## src/rtl/seg7_scan_ctrl.sv

```systemverilog
// seg7_scan_ctrl
// Time-multiplexing controller for a multi-digit seven-segment display.
// Grants the shared segment bus to one digit at a time, inserts an all-dark
// gap between digits to suppress ghosting, and decodes each digit's hex
// nibble. New contents arrive over a valid/ready handshake into a shadow
// buffer and are committed to the active buffer only at a frame boundary
// (or immediately while idle), so a frame never mixes old and new data.
//
// Ports:
//   clk         system clock, rising edge
//   rst         asynchronous active-high reset
//   enable      1 = scan running, 0 = display dark
//   load_valid  new display data offered
//   load_ready  shadow buffer free (transfer when valid & ready at an edge)
//   load_data   hex nibbles, digit i = bits [4i+3:4i]
//   load_dp     decimal point per digit
//   segments    active-high segments, bit0 = a ... bit6 = g
//   dp_out      decimal point of the driven digit
//   digit_en    one-hot digit select, all zero while dark
//   frame_done  one-cycle pulse after the last digit's blank ends

module seg7_scan_ctrl #(
  parameter int NUM_DIGITS   = 4,
  parameter int DWELL        = 1000,
  parameter int BLANK_CYCLES = 8
) (
  input  logic                    clk,
  input  logic                    rst,
  input  logic                    enable,
  input  logic                    load_valid,
  output logic                    load_ready,
  input  logic [4*NUM_DIGITS-1:0] load_data,
  input  logic [NUM_DIGITS-1:0]   load_dp,
  output logic [6:0]              segments,
  output logic                    dp_out,
  output logic [NUM_DIGITS-1:0]   digit_en,
  output logic                    frame_done
);

  localparam int IDX_W   = $clog2(NUM_DIGITS);
  localparam int CNT_MAX = (DWELL > BLANK_CYCLES) ? DWELL : BLANK_CYCLES;
  // The counter only has to reach CNT_MAX-1.
  localparam int CNT_W   = (CNT_MAX > 1) ? $clog2(CNT_MAX) : 1;

  localparam logic [CNT_W-1:0] DWELL_LAST = CNT_W'(DWELL - 1);
  localparam logic [CNT_W-1:0] BLANK_LAST = CNT_W'(BLANK_CYCLES - 1);
  localparam logic [IDX_W-1:0] IDX_LAST   = IDX_W'(NUM_DIGITS - 1);

  typedef enum logic [1:0] {
    ST_IDLE,
    ST_SHOW,
    ST_BLANK
  } state_t;

  state_t                  state_q, state_d;
  logic [IDX_W-1:0]        idx_q, idx_d;
  logic [CNT_W-1:0]        cnt_q, cnt_d;
  logic [4*NUM_DIGITS-1:0] active_data_q, active_data_d;
  logic [NUM_DIGITS-1:0]   active_dp_q, active_dp_d;
  logic [4*NUM_DIGITS-1:0] shadow_data_q, shadow_data_d;
  logic [NUM_DIGITS-1:0]   shadow_dp_q, shadow_dp_d;
  logic                    pending_q, pending_d;

  logic [6:0]              segments_q, segments_d;
  logic                    dp_out_q, dp_out_d;
  logic [NUM_DIGITS-1:0]   digit_en_q, digit_en_d;
  logic                    frame_done_q, frame_done_d;
  logic                    load_ready_q, load_ready_d;

  logic                    accept;
  logic                    commit;
  logic [3:0]              nibble;

  function automatic logic [6:0] hex7(input logic [3:0] n);
    case (n)
      4'h0:    hex7 = 7'h3F;
      4'h1:    hex7 = 7'h06;
      4'h2:    hex7 = 7'h5B;
      4'h3:    hex7 = 7'h4F;
      4'h4:    hex7 = 7'h66;
      4'h5:    hex7 = 7'h6D;
      4'h6:    hex7 = 7'h7D;
      4'h7:    hex7 = 7'h07;
      4'h8:    hex7 = 7'h7F;
      4'h9:    hex7 = 7'h6F;
      4'hA:    hex7 = 7'h77;
      4'hB:    hex7 = 7'h7C;
      4'hC:    hex7 = 7'h39;
      4'hD:    hex7 = 7'h5E;
      4'hE:    hex7 = 7'h79;
      default: hex7 = 7'h71;
    endcase
  endfunction

  // Next-state, buffer and handshake logic.
  always_comb begin
    state_d       = state_q;
    idx_d         = idx_q;
    cnt_d         = cnt_q;
    active_data_d = active_data_q;
    active_dp_d   = active_dp_q;
    shadow_data_d = shadow_data_q;
    shadow_dp_d   = shadow_dp_q;
    pending_d     = pending_q;
    frame_done_d  = 1'b0;
    commit        = 1'b0;

    // load_ready mirrors !pending, so accept and commit are mutually exclusive.
    accept = load_valid && load_ready_q;
    if (accept) begin
      shadow_data_d = load_data;
      shadow_dp_d   = load_dp;
      pending_d     = 1'b1;
    end

    case (state_q)
      ST_IDLE: begin
        commit = pending_q;
        if (enable) begin
          state_d = ST_SHOW;
          idx_d   = '0;
          cnt_d   = '0;
        end
      end
      ST_SHOW: begin
        if (!enable) begin
          state_d = ST_IDLE;
          idx_d   = '0;
          cnt_d   = '0;
        end else if (cnt_q == DWELL_LAST) begin
          state_d = ST_BLANK;
          cnt_d   = '0;
        end else begin
          cnt_d = cnt_q + 1'b1;
        end
      end
      ST_BLANK: begin
        if (!enable) begin
          state_d = ST_IDLE;
          idx_d   = '0;
          cnt_d   = '0;
        end else if (cnt_q == BLANK_LAST) begin
          state_d = ST_SHOW;
          cnt_d   = '0;
          if (idx_q == IDX_LAST) begin
            idx_d        = '0;
            frame_done_d = 1'b1;
            commit       = pending_q;
          end else begin
            idx_d = idx_q + 1'b1;
          end
        end else begin
          cnt_d = cnt_q + 1'b1;
        end
      end
      default: begin
        state_d = ST_IDLE;
        idx_d   = '0;
        cnt_d   = '0;
      end
    endcase

    if (commit) begin
      active_data_d = shadow_data_q;
      active_dp_d   = shadow_dp_q;
      pending_d     = 1'b0;
    end

    load_ready_d = !pending_d;
  end

  // Outputs are decoded from next-state values so they register on the
  // same edge as the state change; a frame-end commit is visible at once.
  always_comb begin
    nibble     = active_data_d[{idx_d, 2'b00} +: 4];
    segments_d = 7'h00;
    dp_out_d   = 1'b0;
    digit_en_d = '0;
    if (state_d == ST_SHOW) begin
      segments_d = hex7(nibble);
      dp_out_d   = active_dp_d[idx_d];
      digit_en_d = NUM_DIGITS'(1) << idx_d;
    end
  end

  always_ff @(posedge clk or posedge rst) begin
    if (rst) begin
      state_q       <= ST_IDLE;
      idx_q         <= '0;
      cnt_q         <= '0;
      active_data_q <= '0;
      active_dp_q   <= '0;
      shadow_data_q <= '0;
      shadow_dp_q   <= '0;
      pending_q     <= 1'b0;
      segments_q    <= 7'h00;
      dp_out_q      <= 1'b0;
      digit_en_q    <= '0;
      frame_done_q  <= 1'b0;
      load_ready_q  <= 1'b1;
    end else begin
      state_q       <= state_d;
      idx_q         <= idx_d;
      cnt_q         <= cnt_d;
      active_data_q <= active_data_d;
      active_dp_q   <= active_dp_d;
      shadow_data_q <= shadow_data_d;
      shadow_dp_q   <= shadow_dp_d;
      pending_q     <= pending_d;
      segments_q    <= segments_d;
      dp_out_q      <= dp_out_d;
      digit_en_q    <= digit_en_d;
      frame_done_q  <= frame_done_d;
      load_ready_q  <= load_ready_d;
    end
  end

  assign segments   = segments_q;
  assign dp_out     = dp_out_q;
  assign digit_en   = digit_en_q;
  assign frame_done = frame_done_q;
  assign load_ready = load_ready_q;

endmodule

```

## config.mk

```make
export PLATFORM = asap7
export DESIGN_NAME = seg7_scan_ctrl
export DESIGN_NICKNAME = d
export VERILOG_FILES = /design/src/rtl/seg7_scan_ctrl.sv
export SDC_FILE = /design/constraint.sdc
export NUM_CORES = 1
export LEC_CHECK = 0
export BUFFER_PORTS_ARGS = -buffer_cell BUFx4_ASAP7_75t_R
export CAP_MARGIN = 5
export CORE_MARGIN = 2
export CORE_UTILIZATION = 30
export CORNER = TC
export DETAILED_ROUTE_END_ITERATION = 12
export GPL_ROUTABILITY_DRIVEN = 0
export SYNTH_ARGS = -nofsm -noshare
export SYNTH_HDL_FRONTEND = slang
export SYNTH_SLANG_ARGS = --single-unit
```

## constraint.sdc

```tcl
# times in ps, capacitances in fF
create_clock -name clk -period 490 [get_ports clk]
set_input_delay 49 -clock clk [delete_from_list [all_inputs] [get_ports clk]]
set_output_delay 49 -clock clk [all_outputs]
set_load 0.5 [all_outputs]
```

==> results.yml, run 1 <==
power_and_ir_drop:
  pwr-share-clk_pct: 16.5
  powerDensity_mw_per_mm2: 10090
  pwr-share-seq_pct: 42.8
  p_int_uw: 416.0
  leakage_nw: 42.41
  swShare_pct: 33.69
  switchingPower_uw: 211.4
  ir_drop_v: 0.001984
  power_uw: 627.5
  power.share.combinational_pct: 40.7
placement:
  place_hpwl_um: 678.8
  pre_cts_ws_ps: 22.80
  placedCellCount: 544
  place_area_um2: 60.70
  portBuffers: 37
clock_tree:
  insertion_delay_ps: 62
  cts_inserted_buffers: 9
  hold_buffers: 0
  cts_resized: 0
  post-cts-setup-buffers: 0
  cts_buffer_depth: 2
  clk_pin_slew_ps: 22
  root_buffer: "BUFx4"
  cts_tree: "done"
  h-tree-depth: 3
  cts_sinks: 69
logic_synthesis:
  synth-seq-cells: 69
  yosysMostFrequentCell: "DFFASRHQNx1"
  synth-main-ff-cell: "DFFASRHQNx1"
  async_flop_share_pct: 100.0
  ys_seq_area_share_pct: 49.63
  synthTopCellsByCount: "DFFASRHQNx1 (69), AND2x2 (49), NAND2x1 (42), INVx1 (28), OA21x2 (23)"
  synth_cell_type_count: 35
  avgSynthCellArea_um2: 0.1472
  synth_cells: 358
  ys_warn_count: 1
  synth_area_um2: 52.71
  yosysTopAreaCell: "DFFASRHQNx1"
  synth.area.top_cells: "DFFASRHQNx1 (50%), AND2x2 (8.1%), NAND2x1 (7.0%), OA21x2 (4.5%), OR4x1 (4.3%)"
  synth_top_area_share_pct: 49.63
sta:
  drv_slew: 0
  rsz0062_at_grt: "no"
  fmax_ghz: 2.113
  fin_worst_skew_ps: 3.943
  period_share_pct: 96.58
  finalSetupTns_ps: 0
  hold_viol: 0
  worst_slack_ps: 16.77
  worstMarginPinSlew_ps: 231.8
  slew-limit-headroom_pct: 27.56
  setup_viol: 0
  layout_min_cycle_time_ps: 473.2
detailed_routing:
  maxUsedRoutingLayer: "M5"
  wl_m2_um: 442
  via_per_inst: 5.995
  dr_total_vias: 3351
  drc_errors: 0
  ant_nets: 0
  wl_um: 932
  wl_m4_um: 67
  post_drt_wl_per_cell_um: 1.667
  drtIter0Drc: 95
  firstDrtPassIters: 3
  wl_m3_um: 391
floorplan:
  die_x_um: 17.25
  die_h_um: 17.25
  coreArea_um2: 170.8
  rows: 48
  start_util_pct: 30.87
  io_pins: 38
  dieArea_um2: 297.7
layout:
  area_growth_pct: 17.95
  diodes: 0
  final_nets: 483
  layout-drive-gt1-share_pct: 32.40
  filler_cell_count: 829
  final_cell_area_um2: 62.17
  fin_cells: 559
hold_path:
  hp-start: "load_data[10]"
  hold_path.class: "input pin to register"
  hold-path-cell-count: 2
  holdPathEnd: "shadow_data_q[10]$_DFFE_PP0P_"
setup_path:
  reg2regPathDepth: 9
  crit_fanout: 24
  endpoint_kind: "register"
  timing.rr.start: "state_q[0]$_DFF_PP0_"
  cp.required_ps: 535
  arrival_ps: 518
  r2r_slack_ps: 17
  r2r-end: "segments[0]$_DFF_PP0_"
  cp-start-kind: "register"
  critPathKind: "register to register"
status:
  status: "completed"
global_routing:
  grt_usage_pct: 4.000
  grt_pass1_wl_um: 1580
  first_global_vias: 3123
  overflow: 0
  grt_max_degree: 54
flow_run:
  drv_cap: 0
==> worst max-delay path, cell delays in order (launching register included) <==
cell	delay [ps]
DFFASRHQNx1	84
INVx1	34
OR4x1	41
OA33x2	72
AND2x2	42
OR4x1	37
AND4x1	53
NAND2x2	29
OR3x1	23
AND4x1	29
==> flip-flops by register name, indices dropped and copies added (netlist names), 4 cells and up <==
register / flops
active_data_q: 16
shadow_data_q: 16
cnt_q: 10
segments: 7
active_dp_q: 4
digit_en: 4
shadow_dp_q: 4
==> area by class of cell <==
type | instances | area (µm²) | area share [%]
tie | 69 | 3.018 | 4.855
clock inverter | 1 | 0.08748 | 0.1407
multi-input combinational | 237 | 23.07 | 37.10
tap | 96 | 2.799 | 4.503
sequential | 69 | 26.16 | 42.07
clock buffer | 14 | 1.385 | 2.228
timing repair buffer | 42 | 4.214 | 6.778
inverter | 31 | 1.443 | 2.322
==> how the worst max path moves through the flow <==
stage,startpoint,end
floorplan,state_q[1]$_DFF_PP0_,segments[3]$_DFF_PP0_
global placement,state_q[0]$_DFF_PP0_,segments[0]$_DFF_PP0_
detailed placement,state_q[0]$_DFF_PP0_,segments[0]$_DFF_PP0_
CTS,state_q[0]$_DFF_PP0_,segments[0]$_DFF_PP0_
global route,state_q[0]$_DFF_PP0_,segments[0]$_DFF_PP0_
finish,state_q[0]$_DFF_PP0_,segments[0]$_DFF_PP0_
==> per-layer routing <==
| metal | GRT usage, % | up-vias |
|---|---|---|
| M1 | - | 1333 |
| M2 | 9.844 | 1871 |
| M3 | 6.576 | 120 |
| M4 | 1.682 | 27 |
| M5 | 1.680 | 0 |
| M6 | 0 | 0 |
| M7 | 0 | - |
==> power by group through the flow <==
stage	Clock (mW)	Sequential, mW	Combinational, mW
after floorplan	0	0.267	0.231
after global placement	0	0.275	0.254
after detailed placement	0	0.274	0.256
after CTS	0.106	0.269	0.257
after global routing	0.112	0.273	0.270
final	0.104	0.269	0.255
==> layout by cell type, fill, tap and decap left out, types with 2 or more instances in the layout <==
master	synthesis	final
OR3x1	10	10
OA21x2	23	23
OA211x2	3	3
XOR2x2	2	2
OR2x2	5	5
AOI21x1	7	7
NOR2x1	15	15
INVx1	28	27
NAND2x1	42	42
AND4x1	12	12
AO21x1	8	8
INVx2	2	3
OAI21x1	3	3
TIEHIx1	1	69
BUFx3	4	5
AND5x1	2	2
AND3x1	22	22
OR4x1	22	22
AND2x2	49	49
NAND3x1	3	3
INVx4	1	2
DFFASRHQNx1	69	69
BUFx2	10	4
BUFx4	0	46
==> kinds of logic after synthesis <==
family / synth area share, %
AND/OR/NAND/NOR: 32.72
other: 0.08299
flip-flops: 49.63
adder cells (fa/ha/maj): 0.2490
XOR/XNOR: 0.9129
AO/OA/AOI/OAI: 9.876
buffers and inverters: 6.528
==> stage by stage <==
step	utilization, %	hold slack (ps)
finish	36.41	14.20
global route	36.41	9.359
CTS	36.41	11.67
detailed placement	35.54	54.79
global placement	35.54	55.31
floorplan	-	53.31
Power figures use the tool's default switching activity.
==> run 2, diff against run 1 <==
--- a/config.mk
+++ b/config.mk
@@ -5,12 +5,13 @@
 export SDC_FILE = /design/constraint.sdc
 export NUM_CORES = 1
 export LEC_CHECK = 0
-export BUFFER_PORTS_ARGS = -buffer_cell BUFx4_ASAP7_75t_R
 export CAP_MARGIN = 5
 export CORE_MARGIN = 2
-export CORE_UTILIZATION = 30
+export CORE_UTILIZATION = 45
 export CORNER = TC
+export CTS_CLUSTER_DIAMETER = 50
 export DETAILED_ROUTE_END_ITERATION = 12
+export DONT_BUFFER_PORTS = 1
 export GPL_ROUTABILITY_DRIVEN = 0
 export SYNTH_ARGS = -nofsm -noshare
 export SYNTH_HDL_FRONTEND = slang
==> results.yml, run 2 (synthesis results as in run 1) <==
global_routing:
  gr-max-usage-layer: "M2"
  m4_usage_pct: 1.816
  overflow: 0
  first_global_vias: 3132
  grt_max_degree: 48
  grt_use_m3_pct: 9.380
  grtUsagem2_pct: 12.66
  grt_pass1_wl_um: 1546
  grt_usage_pct: 5.155
clock_tree:
  h-tree-depth: 3
  clk_pin_slew_ps: 23
  insertion_delay_ps: 62
  root_buffer: "BUFx4"
  cts_tree: "done"
  cts_buffer_depth: 2
  cts_resized: 0
  cts_inserted_buffers: 9
  cts_sinks: 69
floorplan:
  coreArea_um2: 113.2
  die_h_um: 14.82
  start_util_pct: 46.58
  rows: 39
  io_pins: 38
  dieArea_um2: 219.7
  die_x_um: 14.82
detailed_routing:
  wl_um: 927
  wl_m2_um: 418
  dr_total_vias: 3436
  wl_m4_um: 67
  drc_errors: 0
  ant_nets: 0
  post_drt_wl_per_cell_um: 1.749
  firstDrtPassIters: 2
  wl_m3_um: 419
  via_per_inst: 6.483
  drtIter0Drc: 90
sta:
  finalSetupTns_ps: 0
  rsz0062_at_grt: "no"
  worstMarginPinSlew_ps: 205.7
  drv_slew: 0
  period_share_pct: 94.66
  hold_ws_ps: 6.403
  layout_min_cycle_time_ps: 463.9
  fin_worst_skew_ps: 4.567
  worst_slack_ps: 26.15
  setup_viol: 0
  slew-limit-headroom_pct: 35.73
  hold_viol: 0
  fmax_ghz: 2.156
layout:
  final_cell_mix: "DFFASRHQNx1 (69), TIEHIx1 (69), AND2x2 (49)"
  fin_cells: 530
  ff_latch_area_um2: 26.16
  diodes: 0
  multi_input_area_um2: 23.07
  final_nets: 471
  layout-drive-gt1-share_pct: 30.75
  filler_cell_count: 599
  final_cell_area_um2: 60.16
  finish.utilization_pct: 53.16
  area_growth_pct: 14.13
  top_regs: "active_data_q (16), shadow_data_q (16), cnt_q (10)"
hold_path:
  hold_path.class: "input pin to register"
setup_path:
  cpPeakStageDelay_ps: 84
  slowest_stage: "DFFASRHQNx1"
  path_buf_inv: 0
  crit_fanout: 25
  critPathKind: "register to register"
  crit_family: "simple AND/OR/NAND/NOR gates"
  crit_chain: "AND2x2 > AND5x1 > AO33x2 > AND2x2 > OR4x1 > AND4x1 > OR2x2 > OR3x1 > AND4x1"
  cp.required_ps: 533
  endpoint_kind: "register"
  arrival_ps: 507
  cp-start-kind: "register"
placement:
  placedCellCount: 492
  portBuffers: 0
  pre_cts_ws_ps: 28.94
  place_area_um2: 56.66
  place_hpwl_um: 669.6
power_and_ir_drop:
  power_uw: 631.3
  leakage_nw: 40.09
  powerDensity_mw_per_mm2: 10490
  ir_drop_v: 0.002803
flow_run:
  drv_cap: 0
status:
  status: "completed"
[run 2: changes by cell type in the layout (fill, tap and decap cells not counted), moves of 2 or more]
cell,delta
BUFx4,-37
BUFx3,+3
BUFx10,+2
BUFx2,+19
INVx3,+2
[run 2: final timing paths]
path | slack (ps) | endpoint | depth (start not counted) | start
setup / recovery | 26 | segments[0]$_DFF_PP0_ | 9 | state_q[0]$_DFF_PP0_
hold / removal | 6 | shadow_data_q[9]$_DFFE_PP0P_ | 2 | load_data[9]
setup reg to reg | 26 | segments[0]$_DFF_PP0_ | 9 | state_q[0]$_DFF_PP0_
hold reg to reg | 55 | active_dp_q[0]$_DFF_PP0_ | 1 | active_dp_q[0]$_DFF_PP0_
max in group asynchronous | 358 | active_data_q[0]$_DFF_PP0_ | 2 | rst
min in group asynchronous | 11 | shadow_dp_q[2]$_DFFE_PP0P_ | 1 | rst
[run 2: final cells by class]
type,instances,area share (%)
Clock buffer,14,2.908
Clock inverter,2,0.2424
Inverter,31,2.399
Multi-Input combinational cell,237,38.34
Sequential cell,69,43.48
Tap cell,78,3.781
Tie cell,69,5.017
Timing Repair Buffer,30,3.829
[run 2: routing by layer]
metal  share of wire [%]  up-vias
M7                     0        -
M6                     0        0
M5                   2.3        0
M4                   7.2       23
M3                    45      156
M2                    45     1947
M1                     -     1310
[run 2: power breakdown]
| group | internal [mW] | switching [mW] |
|---|---|---|
| sequential | 0.234 | 0.0335 |
| combinational | 0.119 | 0.120 |
| clock | 0.0671 | 0.0570 |
| total | 0.421 | 0.211 |
[run 2: timing repair]
| item | 4_1_cts | 5_1_grt |
|---|---|---|
| hold buffers | 21 | 1 |
| endpoints found under the hold margin | 21 | 2 |
| setup buffers | 0 | 0 |
==> run 3, diff against run 2 <==
--- a/config.mk
+++ b/config.mk
@@ -13,6 +13,7 @@
 export DETAILED_ROUTE_END_ITERATION = 12
 export DONT_BUFFER_PORTS = 1
 export GPL_ROUTABILITY_DRIVEN = 0
+export PLACE_DENSITY_LB_ADDON = 0.1
 export SYNTH_ARGS = -nofsm -noshare
 export SYNTH_HDL_FRONTEND = slang
 export SYNTH_SLANG_ARGS = --single-unit
==> results.yml, run 3 (synthesis results as in run 1) <==
status:
  status: "completed"
global_routing:
  grt_max_degree: 44
  first_global_vias: 3089
  grt_usage_pct: 5.144
  overflow: 0
  grt_pass1_wl_um: 1523
flow_run:
  drv_cap: 0
floorplan:
  coreArea_um2: 113.2
  io_pins: 38
  rows: 39
  die_x_um: 14.82
  start_util_pct: 46.58
  dieArea_um2: 219.7
  die_h_um: 14.82
power_and_ir_drop:
  leakage_nw: 39.77
  powerDensity_mw_per_mm2: 10540
  ir_drop_v: 0.003200
placement:
  place_hpwl_um: 650.8
  portBuffers: 0
clock_tree:
  cts_inserted_buffers: 9
  root_buffer: "BUFx4"
  h-tree-depth: 3
  cts_tree: "done"
  clk_pin_slew_ps: 20
  cts_buffer_depth: 2
  post-cts-setup-buffers: 0
  insertion_delay_ps: 62
  cts_sinks: 69
sta:
  slew-limit-headroom_pct: 37.14
  drv_slew: 0
  period_share_pct: 94.24
  layout_min_cycle_time_ps: 461.8
  hold_viol: 0
  fmax_ghz: 2.165
  rsz0062_at_grt: "no"
  worstMarginPinSlew_ps: 201.2
  fin_worst_skew_ps: 4.416
  hold_ws_ps: 5.832
  setup_viol: 0
  finalSetupTns_ps: 0
layout:
  diodes: 0
  final_nets: 468
  area_growth_pct: 13.64
  top_regs: "active_data_q (16), shadow_data_q (16), cnt_q (10)"
  final_cell_mix: "DFFASRHQNx1 (69), TIEHIx1 (69), AND2x2 (49)"
  layout-drive-gt1-share_pct: 29.98
  finish.utilization_pct: 52.93
setup_path:
  cp-start-kind: "register"
  crit_chain: "INVx1 > OR4x1 > OA33x2 > AND2x2 > OR4x1 > AND4x1 > NAND2x1 > AO21x1 > AND4x1"
  arrival_ps: 504
  critPathKind: "register to register"
  slowest_stage: "DFFASRHQNx1"
  cpPeakStageDelay_ps: 82
  crit_fanout: 24
  cp.required_ps: 532
  endpoint_kind: "register"
detailed_routing:
  wl_m3_um: 407
  firstDrtPassIters: 3
  drc_errors: 0
  post_drt_wl_per_cell_um: 1.754
  ant_nets: 0
  wl_m4_um: 67
  drtIter0Drc: 93
  via_per_inst: 6.404
  wl_um: 921
  dr_total_vias: 3362
  wl_m2_um: 423
hold_path:
  hold_path.class: "input pin to register"
## run 3: changes by cell type in the layout (fill, tap and decap cells not counted), sizes merged
cell,change
BUF,-3
INV,-2
## run 3: worst paths after layout
| path | start | end | slack [ps] | cells after the start |
|---|---|---|---|---|
| max in group asynchronous | rst | segments[3]$_DFF_PP0_ | 363 | 2 |
| min in group asynchronous | rst | active_dp_q[2]$_DFF_PP0_ | 10 | 1 |
| setup reg to reg | state_q[0]$_DFF_PP0_ | segments[3]$_DFF_PP0_ | 28 | 9 |
| hold reg to reg | active_dp_q[0]$_DFF_PP0_ | active_dp_q[0]$_DFF_PP0_ | 55 | 1 |
| setup / recovery | state_q[0]$_DFF_PP0_ | segments[3]$_DFF_PP0_ | 28 | 9 |
| hold / removal | enable | state_q[1]$_DFF_PP0_ | 6 | 2 |
## run 3: stage by stage
stage	power (mW)	area (µm²)	instances	setup WS [ps]
finish	0.6312	59.89	525	28.21
global route	0.6561	59.89	525	13.76
CTS	0.6350	59.89	525	30.47
detailed placement	0.5110	56.54	490	31.84
global placement	0.5091	56.54	490	39.95
floorplan	0.4985	55.68	426	68.12
## run 3: layout make-up
cell class                      instances  area, µm²
Sequential cell                        69      26.16
Tap cell                               78      2.274
Timing Repair Buffer                   27      2.114
Tie cell                               69      3.018
Clock buffer                           14      1.823
Multi-Input combinational cell        237      23.07
Inverter                               31      1.443
Fill cell                             610      53.26
## run 3: worst max-delay path: cells and delay by family, from the launching register on
| family | cells | cell delay (ps) |
|---|---|---|
| simple gates | 6 | 227 |
| compound gates | 2 | 96 |
| flops | 1 | 82 |
| buf+inv | 1 | 33 |
## run 3: power breakdown
part           switching, mW  internal, mW  leakage, nW  total (mW)
logic                  0.121         0.120         25.3       0.242
clock network         0.0543        0.0686         2.34       0.123
registers             0.0324         0.234         12.1       0.267
total                  0.208         0.423         39.8       0.631
## run 3: timing repair
item / in CTS / in global routing
resized for setup: 0 / 0
hold endpoints to repair: 22 / 0
hold buffers: 21 / 0
## run 3: routing by layer
layer	GRT usage, %	part of all wire, %	up-vias
M1	-	-	1302
M2	12.81	46	1881
M3	9.008	44	157
M4	1.746	7.3	22
M5	1.821	2.5	0
M6	0	0	0
M7	0	0	-
